===== src/rtl/mem_arbiter.sv =====
// Two-master round-robin arbiter in front of a single memory port.
// One transaction in flight at a time, with a bounded wait that aborts and flags bus_error.
module mem_arbiter #(
   parameter int unsigned TIMEOUT = 16
) (
   input  logic        clk,
   input  logic        reset,
   input  logic        inst_mem_is_ready,
   input  logic [31:0] inst_mem_addr,
   output logic        inst_mem_is_valid,
   output logic [31:0] inst_mem_read_data,
   input  logic        data_mem_is_ready,
   input  logic [31:0] data_mem_addr,
   input  logic        data_mem_write,
   input  logic [31:0] data_mem_write_data,
   input  logic [3:0]  data_mem_byte_en,
   output logic        data_mem_is_valid,
   output logic [31:0] data_mem_read_data,
   output logic        mem_req,
   output logic [31:0] mem_addr,
   output logic        mem_write,
   output logic [31:0] mem_write_data,
   output logic [3:0]  mem_byte_en,
   input  logic        mem_ack,
   input  logic [31:0] mem_read_data,
   output logic        bus_error
);

   localparam int unsigned AW  = 32;
   localparam int unsigned DW  = 32;
   localparam int unsigned BEW = 4;
   localparam int unsigned CW  = 8;
   localparam logic [CW-1:0] CNT_LAST = CW'(TIMEOUT - 1);
   localparam logic GRANT_INST = 1'b0;
   localparam logic GRANT_DATA = 1'b1;

   typedef enum logic {IDLE = 1'b0, BUSY = 1'b1} state_t;

   state_t        state;
   state_t        state_next;
   logic          owner;
   logic          last_grant;
   logic [CW-1:0] wait_cnt;

   logic inst_elig;
   logic data_elig;
   logic grant_data;
   logic do_grant;
   logic do_done;
   logic do_abort;

   // A requester whose completion pulse is high this cycle still shows its old is_ready.
   assign inst_elig  = inst_mem_is_ready & ~inst_mem_is_valid;
   assign data_elig  = data_mem_is_ready & ~data_mem_is_valid;
   assign grant_data = data_elig & (~inst_elig | (last_grant == GRANT_INST));

   always_ff @(posedge clk or negedge reset) begin
      if (!reset) state <= IDLE;
      else        state <= state_next;
   end

   always_comb begin
      state_next = state;
      case (state)
         IDLE:    if (inst_elig || data_elig) state_next = BUSY;
         BUSY:    if (mem_ack || (wait_cnt == CNT_LAST)) state_next = IDLE;
         default: state_next = IDLE;
      endcase
   end

   // Ack has priority over the timeout in the same cycle.
   always_comb begin
      do_grant = 1'b0;
      do_done  = 1'b0;
      do_abort = 1'b0;
      case (state)
         IDLE: do_grant = inst_elig | data_elig;
         BUSY: begin
            do_done  = mem_ack;
            do_abort = ~mem_ack & (wait_cnt == CNT_LAST);
         end
         default: ;
      endcase
   end

   always_ff @(posedge clk or negedge reset) begin
      if (!reset) begin
         owner              <= GRANT_INST;
         last_grant         <= GRANT_DATA;
         wait_cnt           <= '0;
         mem_req            <= 1'b0;
         mem_addr           <= '0;
         mem_write          <= 1'b0;
         mem_write_data     <= '0;
         mem_byte_en        <= '0;
         inst_mem_is_valid  <= 1'b0;
         inst_mem_read_data <= '0;
         data_mem_is_valid  <= 1'b0;
         data_mem_read_data <= '0;
         bus_error          <= 1'b0;
      end else begin
         inst_mem_is_valid <= 1'b0;
         data_mem_is_valid <= 1'b0;
         if (do_grant) begin
            owner      <= grant_data;
            last_grant <= grant_data;
            wait_cnt   <= '0;
            mem_req    <= 1'b1;
            if (grant_data) begin
               mem_addr       <= data_mem_addr;
               mem_write      <= data_mem_write;
               mem_write_data <= data_mem_write_data;
               mem_byte_en    <= data_mem_byte_en;
            end else begin
               mem_addr       <= AW'(inst_mem_addr);
               mem_write      <= 1'b0;
               mem_write_data <= '0;
               mem_byte_en    <= {BEW{1'b1}};
            end
         end
         if (do_done || do_abort) begin
            mem_req <= 1'b0;
            if (owner == GRANT_DATA) begin
               data_mem_is_valid  <= 1'b1;
               data_mem_read_data <= do_done ? mem_read_data : DW'(0);
            end else begin
               inst_mem_is_valid  <= 1'b1;
               inst_mem_read_data <= do_done ? mem_read_data : DW'(0);
            end
            if (do_abort) bus_error <= 1'b1;
         end else if (state == BUSY) begin
            wait_cnt <= wait_cnt + CW'(1);
         end
      end
   end

endmodule


===== config.mk =====
export PLATFORM = ihp-sg13g2
export DESIGN_NAME = mem_arbiter
export DESIGN_NICKNAME = d
export VERILOG_FILES = /design/src/rtl/mem_arbiter.sv
export SDC_FILE = /design/constraint.sdc
export NUM_CORES = 1
export LEC_CHECK = 0
export BUFFER_PORTS_ARGS = -buffer_cell sg13g2_buf_2
export CAP_MARGIN = 20
export CORE_AREA = 20 20 224 187
export CTS_BUF_LIST = sg13g2_buf_8
export CTS_CLUSTER_SIZE = 5
export DETAILED_ROUTE_END_ITERATION = 8
export DIE_AREA = 0 0 244 207
export PLACE_DENSITY_LB_ADDON = 0.1
export RECOVER_POWER = 50
export SLEW_MARGIN = 20
export SYNTH_ARGS = -nofsm -noshare
export SYNTH_HDL_FRONTEND = slang
export SYNTH_SLANG_ARGS = --single-unit

===== constraint.sdc =====
create_clock -name clk -period 1.3 [get_ports clk]
set_clock_uncertainty 0.05 [all_clocks]
set_input_delay 0.39 -clock clk [delete_from_list [all_inputs] [get_ports clk]]
set_output_delay 0.39 -clock clk [all_outputs]
set_load 0.02 [all_outputs]

Yosys cells after proc, flatten, opt, wreduce, memory -nomap -nowiden
Index checks and enable logic that the tools add are counted.
{"block": "totals", "register_bits": 148}
{"block": "op_classes", "n_addsub": 1, "eq_ne": 1, "n_mux": 20, "n_bitwise": 13, "reduce_logical": 7}
{"op": "32-bit 2-to-1 mux", "n": 3}
{"op": "8-bit 2-to-1 mux", "n": 3}
{"op": "1-bit 2-to-1 mux", "n": 12}
{"op": "8-bit by 1-bit adder with 8-bit output, second input constant", "n": 1}
{"op": "8-bit by 4-bit == test with 1-bit output, second input constant", "n": 1}
{"op": "1-bit inverter", "n": 7}
{"op": "2-bit AND reduction", "n": 3}
{"op": "1-bit AND", "n": 4}
{"op": "4-bit 2-to-1 mux", "n": 1}
{"op": "1-bit logical OR", "n": 3}
{"op": "1-bit OR", "n": 2}
{"op": "1-bit one-hot mux with 2 select lines", "n": 1}
{"op": "2-bit nonzero test", "n": 1}

Depth between registers and ports, before layout
Gate-level depths: netlist (run 1).
{"block": "depth", "word_depth": 7, "mapped_depth": 8, "ltp_nobuf": 4}

Least setup slack after synthesis (run 1)
Ideal clock, no wire load.
{"block": "synth_timing", "path_type": "input to register", "from": "input data_mem_is_ready", "to": "register wait_cnt[0]", "t_arrival_ps": 1006, "setup_slack_ps": 126, "stages": 6, "path_cell_list": "nand2b_1 a21o_1 buf_1 buf_1 and2_1 a21o_1"}
{"block": "synth_via", "elab_chain_cells": 6}
{"element": "from (decl)", "line_no": "12", "source": "input logic data_mem_is_ready,"}
{"element": "1-bit AND *", "line_no": "54", "source": "assign data_elig = data_mem_is_ready & ~data_mem_is_valid;"}
{"element": "1-bit OR *", "line_no": "77", "source": "IDLE: do_grant = inst_elig | data_elig;"}
{"element": "1-bit 2-to-1 mux *", "line_no": "76", "source": "case (state)"}
{"element": "8-bit 2-to-1 mux *", "line_no": "104", "source": "if (do_grant) begin"}
{"element": "8-bit 2-to-1 mux", "line_no": "131", "source": "end else if (state == BUSY) begin"}
{"element": "8-bit 2-to-1 mux *", "line_no": "121", "source": "if (do_done || do_abort) begin"}
{"element": "to (signal assigned)", "line_no": "132", "source": "wait_cnt <= wait_cnt + CW'(1);"}
{"element": "to (decl)", "line_no": "43", "source": "logic [CW-1:0] wait_cnt;"}
Every way passes the cells marked *; elsewhere a longest branch is shown, timed or not.
A chain may end at the register's enable or synchronous reset.

Worst setup path in the final report (run 1)
{"block": "layout_timing", "from": "register wait_cnt[6]", "to": "register data_mem_read_data[5]"}
{"block": "layout_via", "elab_chain_cells": 5}
{"element": "8-bit by 4-bit == test with 1-bit output", "line_no": "80", "source": "do_abort = ~mem_ack & (wait_cnt == CNT_LAST);"}
{"element": "1-bit AND", "line_no": "80"}
{"element": "1-bit 2-to-1 mux", "line_no": "76"}
{"element": "1-bit logical OR", "line_no": "121"}
{"element": "2-bit AND reduction (no line)"}
{"element": "to (signal assigned)", "line_no": "125", "source": "data_mem_read_data <= do_done ? mem_read_data : DW'(0);"}
{"element": "to (decl)", "line_no": "18", "source": "output logic [31:0] data_mem_read_data,"}
No other way between the ends.

==> impl_metrics.py, run 1 <==
metrics = {
    "status": {
        "status": "complete, but fails checks",
        "violations": "fanout limit",
    },
    "sta": {
        "finalCriticalPeriod_ns": 1.21,
        "fanout_violations": 1,
        "finalSetupViolCount": 0,
        "setup_ws_ns": 0.0865,
        "slew_viol_final": 0,
        "final_hold_viol_count": 0,
        "slew_headroom": 0.897,
        "worstMarginPinSlew_ns": 0.258,
        "fin_crit_sh": 0.933,
        "max_freq_mhz": 824,
        "fin_hold_ws_ns": 0.201,
    },
    "final_layout": {
        "drive_gt1_frac": 0.357,
        "nets": 1137,
        "diodes": 0,
        "mostFrequentLayoutCell": "buf_2",
        "final_cell_area_um2": 15800,
        "syn2layout_area_growth_pct": 37.0,
        "fin_cells": 1009,
        "final_cell_mix": "290 x buf_2, 148 x dfrbpq_1, 102 x nand2_1",
    },
    "floorplan": {
        "die_w_um": 244,
        "pin_count": 275,
        "fp.dieH_um": 207,
        "tap_cells": 0,
        "start_util": 0.348,
        "die-area_um2": 50500,
        "core_area_um2": 33100,
        "row_count": 43,
    },
    "clocking": {
        "ctsResizeCount": 0,
        "clock_sinks": 148,
        "root_buffer": "buf_8",
        "clock_latency_ns": 0.30,
        "clockBufferDepth": 3,
        "cts_hold_buf": 0,
        "clk_pin_slew_ns": 0.03,
        "cts_buffers": 49,
        "cts_tree": "built",
        "cts-htree-levels": 5,
    },
    "global_route": {
        "grt_overflow": 0,
        "grt_max_degree": 17,
        "grt_pass1_wl_um": 46100,
        "antenna_found_initial": 0,
        "track_usage": 0.0812,
        "grt_pass1_vias": 6144,
    },
    "synth": {
        "synth_cell_types": 27,
        "synth_cells": 621,
        "yosys_warnings": 1,
        "syn_area_um2": 11500,
        "synth_seq_area_share": 0.630,
        "ys_ff_latch": 148,
        "syn_avg_cell_area_um2": 18.5,
        "syn_nets": 759,
    },
    "power": {
        "ir_drop_mv": 24.4,
        "p_per_area_nw_per_um2": 1230,
        "p_leak_nw": 1180,
        "total_power_mw": 19.4,
    },
    "job": {
        "max_cap_violations": 0,
    },
    "placed_design": {
        "gp_congestion": 0.589,
        "placed_area_um2": 14700,
        "hpwl_um": 25400,
        "dp.cells": 947,
        "numPortBuffers": 274,
        "dp_slack_ns": -0.0384,
    },
    "setup_path": {
        "crit_family": "compound AO/OA/AOI/OAI gates",
        "critical_path.cell_chain": "nor4_2 -> a21o_2 -> nand3_1 -> buf_4 -> buf_2 -> a21o_1",
        "reg2reg_depth": 6,
        "path_depth": 6,
        "critPathArrivalTime_ns": 1.35,
        "worst_path_max_delay_cell": "dfrbpq_1",
        "critPathRequiredTime_ns": 1.44,
        "path_buf_inv": 2,
        "slowest_delay_ns": 0.20,
        "end_kind": "flip-flop",
        "start_kind": "flip-flop",
        "path_max_fanout": 8,
        "path_class": "flip-flop to flip-flop",
    },
    "routing": {
        "wl_um": 31100,
        "vias": 5543,
        "first_iter_violations": 222,
        "vias_per_cell": 5.49,
        "drt-pass1-iter-count": 4,
        "drt-wirelength-per-cell_um": 30.9,
        "drtAntennaViolNets": 0,
        "drc": 0,
    },
    "hold_path": {
        "hold_path.class": "primary input to flip-flop",
        "hold_path_depth": 3,
    },
}
final timing paths:
kind,from,to,slack [ns]
max,wait_cnt[6],data_mem_read_data[5],0.09
min,data_mem_byte_en[1],mem_byte_en[1],0.20
min reg2reg,mem_write_data[15],mem_write_data[15],0.23
max reg2reg,wait_cnt[6],data_mem_read_data[5],0.09
max in group asynchronous,reset,inst_mem_read_data[4],0.11
min in group asynchronous,reset,inst_mem_read_data[23],0.34
tightest hold or removal path, cell delays in order:
cell and delay (ns):
buf_2 0.06, inv_1 0.03, a22oi_1 0.04
area by class of cell:
| class | instances | area (um2) |
|---|---|---|
| multi-input combinational | 383 | 3610 |
| timing repair buffer | 370 | 3430 |
| clock inverter | 12 | 65.3 |
| clock buffer | 49 | 1160 |
| fill | 2000 | 17300 |
| inverter | 47 | 256 |
| sequential | 148 | 7250 |
kinds of logic (layout without fill, tap and decap cells):
logic type      Yosys count  after routing  share of synthesized area
simple gates            266            266                      0.197
flops                   148            148                      0.630
compound gates          116            116                      0.115
buf+inv                  90            478                     0.0567
mux                       1              1                    0.00158
flip-flops by register name (all words and copies together) (netlist names), 4 cells and up:
name / cells
data_mem_read_data: 32
mem_addr: 32
inst_mem_read_data: 32
mem_write_data: 32
wait_cnt: 8
mem_byte_en: 4
per-stage QoR:
step	setup TNS (ns)	utilization
after floorplan	0	-
after global placement	0	0.445
after detailed placement	-0.179	0.445
after CTS	0	0.482
after global routing	-0.0213	0.477
final	0	0.477
report_power, final:
group	internal (mW)	switching, mW
Sequential	8.97	0.749
Clock	2.78	1.45
Combinational	2.37	3.11
per-layer routing:
layer	routed length, um	GRT usage	vias up
Metal3	13400	0.127	50
Metal4	225	0	3
Metal5	7	0	-
Metal1	-	-	2921
Metal2	17500	0.206	2569
Yosys cell counts:
cell type    n  area, um2
dfrbpq_1   148       7250
nand2_1    102        740
nand3_1     73        662
a21o_1      71        902
and2_1      70        635
inv_1       47        256
o21ai_1     38        345
buf_1       32        232
a22oi_1      5       54.2
buf_2        4       36.3
buf_4        4       58.1
nor2_1       4       29.0
buf_8        3       70.8
and4_1       2       29.0
nand2b_1     2       18.1
nand3b_1     2       25.4
nand4_1      2       21.8
nor2b_1      2       18.1
or2_1        2       18.1
a21o_2       1       14.5
a21oi_1      1       9.07
and3_1       1       12.7
mux2_1       1       18.1
nand2_2      1       10.9
nor2b_2      1       12.7
nor4_2       1       21.8
or4_1        1       14.5
timing repair:
action	CTS	global route
hold endpoints to repair	0	0
endpoints found under the setup margin	0	4
setup buffers	0	1
Power figures use the tool's default switching activity.
==> run 2: changes to the inputs <==
--- a/config.mk
+++ b/config.mk
@@ -7,11 +7,13 @@
 export LEC_CHECK = 0
 export BUFFER_PORTS_ARGS = -buffer_cell sg13g2_buf_2
 export CAP_MARGIN = 20
-export CORE_AREA = 20 20 224 187
+export CELL_PAD_IN_SITES_DETAIL_PLACEMENT = 0
+export CELL_PAD_IN_SITES_GLOBAL_PLACEMENT = 2
+export CORE_AREA = 20 20 234 194
 export CTS_BUF_LIST = sg13g2_buf_8
 export CTS_CLUSTER_SIZE = 5
 export DETAILED_ROUTE_END_ITERATION = 8
-export DIE_AREA = 0 0 244 207
+export DIE_AREA = 0 0 254 214
 export PLACE_DENSITY_LB_ADDON = 0.1
 export RECOVER_POWER = 50
 export SLEW_MARGIN = 20
==> run 2 against run 1 <==
Net effect: the flow still finishes with violations (fanout limit); power shrank 1.3%; sequential share of layout area grew 0.36 points; critical path depth is the same.
==> impl_metrics.py, run 2 (same netlist as run 1, synthesis figures left out) <==
metrics = {
    "status": {
        "status": "complete, but fails checks",
        "violations": "fanout limit",
    },
    "final_layout": {
        "diodes": 0,
        "mostFrequentLayoutCell": "buf_2",
        "syn2layout_area_growth_pct": 35.9,
        "drive_gt1_frac": 0.308,
        "nets": 1138,
        "final_cell_mix": "242 x buf_2, 148 x dfrbpq_1, 113 x buf_1",
        "final_cell_area_um2": 15700,
    },
    "global_route": {
        "grt_max_degree": 17,
        "grt_overflow": 0,
        "antenna_found_initial": 0,
        "track_usage": 0.0753,
        "grt_pass1_wl_um": 46200,
        "grt_pass1_vias": 6190,
    },
    "power": {
        "ir_drop_mv": 16.2,
        "p_per_area_nw_per_um2": 1230,
        "p_leak_nw": 1380,
        "total_power_mw": 19.2,
    },
    "floorplan": {
        "pin_count": 275,
        "die-area_um2": 54400,
        "tap_cells": 0,
        "row_count": 45,
        "die_w_um": 254,
        "start_util": 0.317,
        "fp.dieH_um": 214,
        "core_area_um2": 36300,
    },
    "placed_design": {
        "numPortBuffers": 274,
        "hpwl_um": 25700,
        "placed_area_um2": 14700,
        "gp_congestion": 0.580,
    },
    "clocking": {
        "cts_buffers": 49,
        "cts_hold_buf": 0,
        "root_buffer": "buf_8",
        "cts-htree-levels": 5,
        "clockBufferDepth": 3,
        "clock_latency_ns": 0.30,
        "cts_tree": "built",
        "clk_pin_slew_ns": 0.03,
        "clock_sinks": 148,
    },
    "setup_path": {
        "rr_startpoint": "wait_cnt[1]",
        "end_kind": "flip-flop",
        "path_common_cell": "buf_2",
        "critical_path.cell_chain": "and4_1 -> a21o_2 -> nand3_1 -> buf_2 -> buf_2 -> a21o_1",
        "worst_path_max_delay_cell": "dfrbpq_1",
        "start_kind": "flip-flop",
        "critPathArrivalTime_ns": 1.34,
        "path_max_fanout": 7,
        "slowest_delay_ns": 0.23,
        "rrSetupSlack_ns": 0.09,
        "critPathRequiredTime_ns": 1.43,
        "r2r-end": "data_mem_read_data[21]",
        "path_class": "flip-flop to flip-flop",
        "reg2reg_depth": 6,
    },
    "sta": {
        "fin_tns_setup_ns": 0,
        "slew_headroom": 0.899,
        "fanout_violations": 1,
        "max_freq_mhz": 829,
        "finalCriticalPeriod_ns": 1.21,
        "slew_viol_final": 0,
        "worstMarginPinSlew_ns": 0.252,
        "fin_crit_sh": 0.927,
        "fin_hold_ws_ns": 0.217,
        "finalSetupViolCount": 0,
        "final_hold_viol_count": 0,
        "rsz0062_at_grt": "false",
    },
    "routing": {
        "vias_per_cell": 5.44,
        "vias": 5494,
        "first_iter_violations": 178,
        "drc": 0,
        "wl_um": 31000,
        "drtAntennaViolNets": 0,
        "drt-wirelength-per-cell_um": 30.7,
        "drt-pass1-iter-count": 4,
    },
    "hold_path": {
        "hold_path_depth": 3,
        "hold_end": "mem_write_data[10]",
        "min-delay-start": "data_mem_write_data[10]",
        "hold_path.class": "primary input to flip-flop",
    },
    "job": {
        "max_cap_violations": 0,
    },
}
==> run 2: worst max-delay path: cells and delay by family (launching register included) <==
family | cells | cell delay, ns
simple gates | 2 | 0.30
flops | 1 | 0.23
buf+inv | 2 | 0.25
compound gates | 2 | 0.26
==> run 2: what timing repair did <==
item                                    CTS  global route
gates resized for setup                   0             2
endpoints found under the setup margin    7             8
cloned                                    0             0
setup buffers                             1             0
==> run 2: final cells by class <==
| cell class | count | area (um2) |
|---|---|---|
| Clock buffer | 49 | 1160 |
| Clock inverter | 12 | 65.3 |
| Fill cell | 2306 | 20700 |
| Inverter | 47 | 256 |
| Multi-Input combinational cell | 383 | 3610 |
| Sequential cell | 148 | 7250 |
| Timing Repair Buffer | 371 | 3310 |
==> run 2: per-stage QoR <==
step	cells	setup slack, ns	utilization
after floorplan	621	0.126	-
after global placement	946	0.00563	0.403
after detailed placement	948	-0.0859	0.403
after CTS	1010	0.0609	0.437
after global routing	1010	0.000437	0.431
final	1010	0.0943	0.431
==> run 2: metal layers <==
metal	vias to the layer above	wire (um)	part of all wire	GRT usage
Metal5	-	0	0	0
Metal4	0	239	0.0077	0.000488
Metal3	50	13700	0.44	0.122
Metal2	2520	17100	0.55	0.186
Metal1	2924	-	-	-
==> run 2: power by group <==
| part | internal, mW | total [mW] | switching, mW |
|---|---|---|---|
| clock | 2.78 | 4.23 | 1.45 |
| combinational | 2.20 | 5.24 | 3.04 |
| sequential | 8.97 | 9.71 | 0.734 |
==> run 2: how the worst max path moves through the flow <==
stage                           start  slack [ns]                      to  cells after the start
finish                    wait_cnt[1]        0.09  data_mem_read_data[21]                      6
global route              wait_cnt[1]      0.0004  inst_mem_read_data[30]                      6
CTS                       wait_cnt[1]        0.06  data_mem_read_data[21]                      6
detailed placement            mem_ack       -0.09  inst_mem_read_data[27]                      6
global placement    data_mem_is_ready       0.006       mem_write_data[6]                      7
floorplan           data_mem_is_ready        0.13             wait_cnt[0]                      6
==> run 3: changes to the inputs <==
==> constraint.sdc (replaced) <==
create_clock -name clk -period 1.37 [get_ports clk]
set_clock_uncertainty 0.05 [all_clocks]
set_input_delay 0.411 -clock clk [delete_from_list [all_inputs] [get_ports clk]]
set_output_delay 0.411 -clock clk [all_outputs]
set_load 0.02 [all_outputs]
==> run 3 against run 2 <==
Net effect: the flow still finishes with violations (fanout limit); combinational power down 5.3%; power is 5.3% lower; register-to-register slack improved by 0.04 ns; highest routed layer unchanged; utilization decreased by 0.12 points; wire length decreased by 1.2%; fmax down 2.7%; design area is 0.28% lower.
==> impl_metrics.py, run 3 (same netlist as run 1, synthesis figures left out) <==
metrics = {
    "hold_path": {
        "hold_path.class": "primary input to flip-flop",
    },
    "job": {
        "max_cap_violations": 0,
    },
    "routing": {
        "wl_metal4_um": 252,
        "wirelength_metal2_um": 17000,
        "wl_um": 30600,
        "wl_metal3_um": 13400,
        "drt-pass1-iter-count": 4,
        "vias": 5433,
        "drtAntennaViolNets": 0,
        "vias_per_cell": 5.37,
        "drc": 0,
        "first_iter_violations": 220,
        "drt-wirelength-per-cell_um": 30.3,
    },
    "sta": {
        "fin_tns_setup_ns": 0,
        "finalCriticalPeriod_ns": 1.24,
        "fin_hold_ws_ns": 0.221,
        "rsz0062_at_grt": "false",
        "fanout_violations": 1,
        "worstMarginPinSlew_ns": 0.252,
        "slew_viol_final": 0,
        "fin_crit_sh": 0.904,
        "finalSetupViolCount": 0,
        "slew_headroom": 0.899,
        "final_hold_viol_count": 0,
        "max_freq_mhz": 807,
    },
    "global_route": {
        "grt_overflow": 0,
        "grt_pass1_wl_um": 45500,
        "grt_max_degree": 17,
        "antenna_found_initial": 0,
        "track_usage": 0.0747,
        "grt_pass1_vias": 6080,
    },
    "final_layout": {
        "final_cell_area_um2": 15600,
        "post-route-util": 0.430,
        "final_cell_mix": "242 x buf_2, 148 x dfrbpq_1, 118 x buf_1",
        "nets": 1139,
        "nFillCells": 2276,
        "diodes": 0,
        "mostFrequentLayoutCell": "buf_2",
        "syn2layout_area_growth_pct": 35.5,
        "ff_latch_area_um2": 7250,
        "drive_gt1_frac": 0.303,
        "multi_input_area_um2": 3610,
    },
    "setup_path": {
        "critPathRequiredTime_ns": 1.51,
        "critical_path.cell_chain": "and4_1 -> a21o_2 -> nand3_1 -> buf_1 -> buf_2 -> a21o_1",
        "start_kind": "flip-flop",
        "path_buf_inv": 2,
        "path_class": "flip-flop to flip-flop",
        "critPathArrivalTime_ns": 1.38,
        "end_kind": "flip-flop",
        "path_max_fanout": 7,
        "slowest_delay_ns": 0.23,
        "crit_family": "simple AND/OR/NAND/NOR gates",
        "worst_path_max_delay_cell": "dfrbpq_1",
    },
    "clocking": {
        "cts-htree-levels": 5,
        "cts_setup_buffers": 0,
        "cts_hold_buf": 0,
        "clock_sinks": 148,
        "clock_latency_ns": 0.30,
        "clockBufferDepth": 3,
        "ctsResizeCount": 0,
        "cts_buffers": 49,
        "clk_pin_slew_ns": 0.03,
        "cts_tree": "built",
        "root_buffer": "buf_8",
    },
    "placed_design": {
        "gp_congestion": 0.585,
        "hpwl_um": 25400,
        "numPortBuffers": 274,
        "placed_area_um2": 14600,
    },
    "floorplan": {
        "pin_count": 275,
        "fp.dieH_um": 214,
        "die-area_um2": 54400,
        "core_area_um2": 36300,
        "start_util": 0.317,
        "tap_cells": 0,
        "die_w_um": 254,
        "row_count": 45,
    },
    "power": {
        "p_leak_nw": 1390,
        "ir_drop_mv": 21.5,
        "p_per_area_nw_per_um2": 1160,
    },
    "status": {
        "status": "complete, but fails checks",
        "violations": "fanout limit",
    },
}
run 3: per-stage QoR:
step                total power, mW  instances  worst slack, ns
floorplan                      11.8        621            0.175
global route                   19.1       1011           0.0257
detailed placement             14.5        950          -0.0863
finish                         18.2       1011            0.131
CTS                            18.6       1011            0.129
global placement               14.4        949           0.0623
run 3: power by group:
group / internal [mW] / switching, mW / total (mW)
logic: 2.08 / 2.89 / 4.96
clock network: 2.64 / 1.37 / 4.01
registers: 8.51 / 0.683 / 9.20
run 3: worst paths after layout:
path	from	to	slack, ns	cells after the start
max in group asynchronous	reset	mem_addr[20]	0.15	4
min reg2reg	mem_write_data[16]	mem_write_data[16]	0.23	2
min	data_mem_byte_en[2]	mem_byte_en[2]	0.22	3
min in group asynchronous	reset	inst_mem_read_data[21]	0.37	1
max reg2reg	wait_cnt[1]	data_mem_read_data[24]	0.13	6
max	wait_cnt[1]	data_mem_read_data[24]	0.13	6
run 3: layout make-up:
| class | count | share of cell area |
|---|---|---|
| sequential | 148 | 0.465 |
| timing repair buffer | 372 | 0.210 |
| multi-input combinational | 383 | 0.231 |
| clock inverter | 12 | 0.00419 |
| inverter | 47 | 0.0164 |
| clock buffer | 49 | 0.0741 |
run 3: metal layers:
metal,up-vias,global-route usage,part of all wire
Metal5,-,0,0
Metal4,0,0.000488,0.0082
Metal3,37,0.119,0.44
Metal2,2463,0.187,0.55
Metal1,2933,-,-
run 3: tightest hold or removal path: stages:
cell	delay (ns)
buf_2	0.06
inv_1	0.03
a22oi_1	0.04
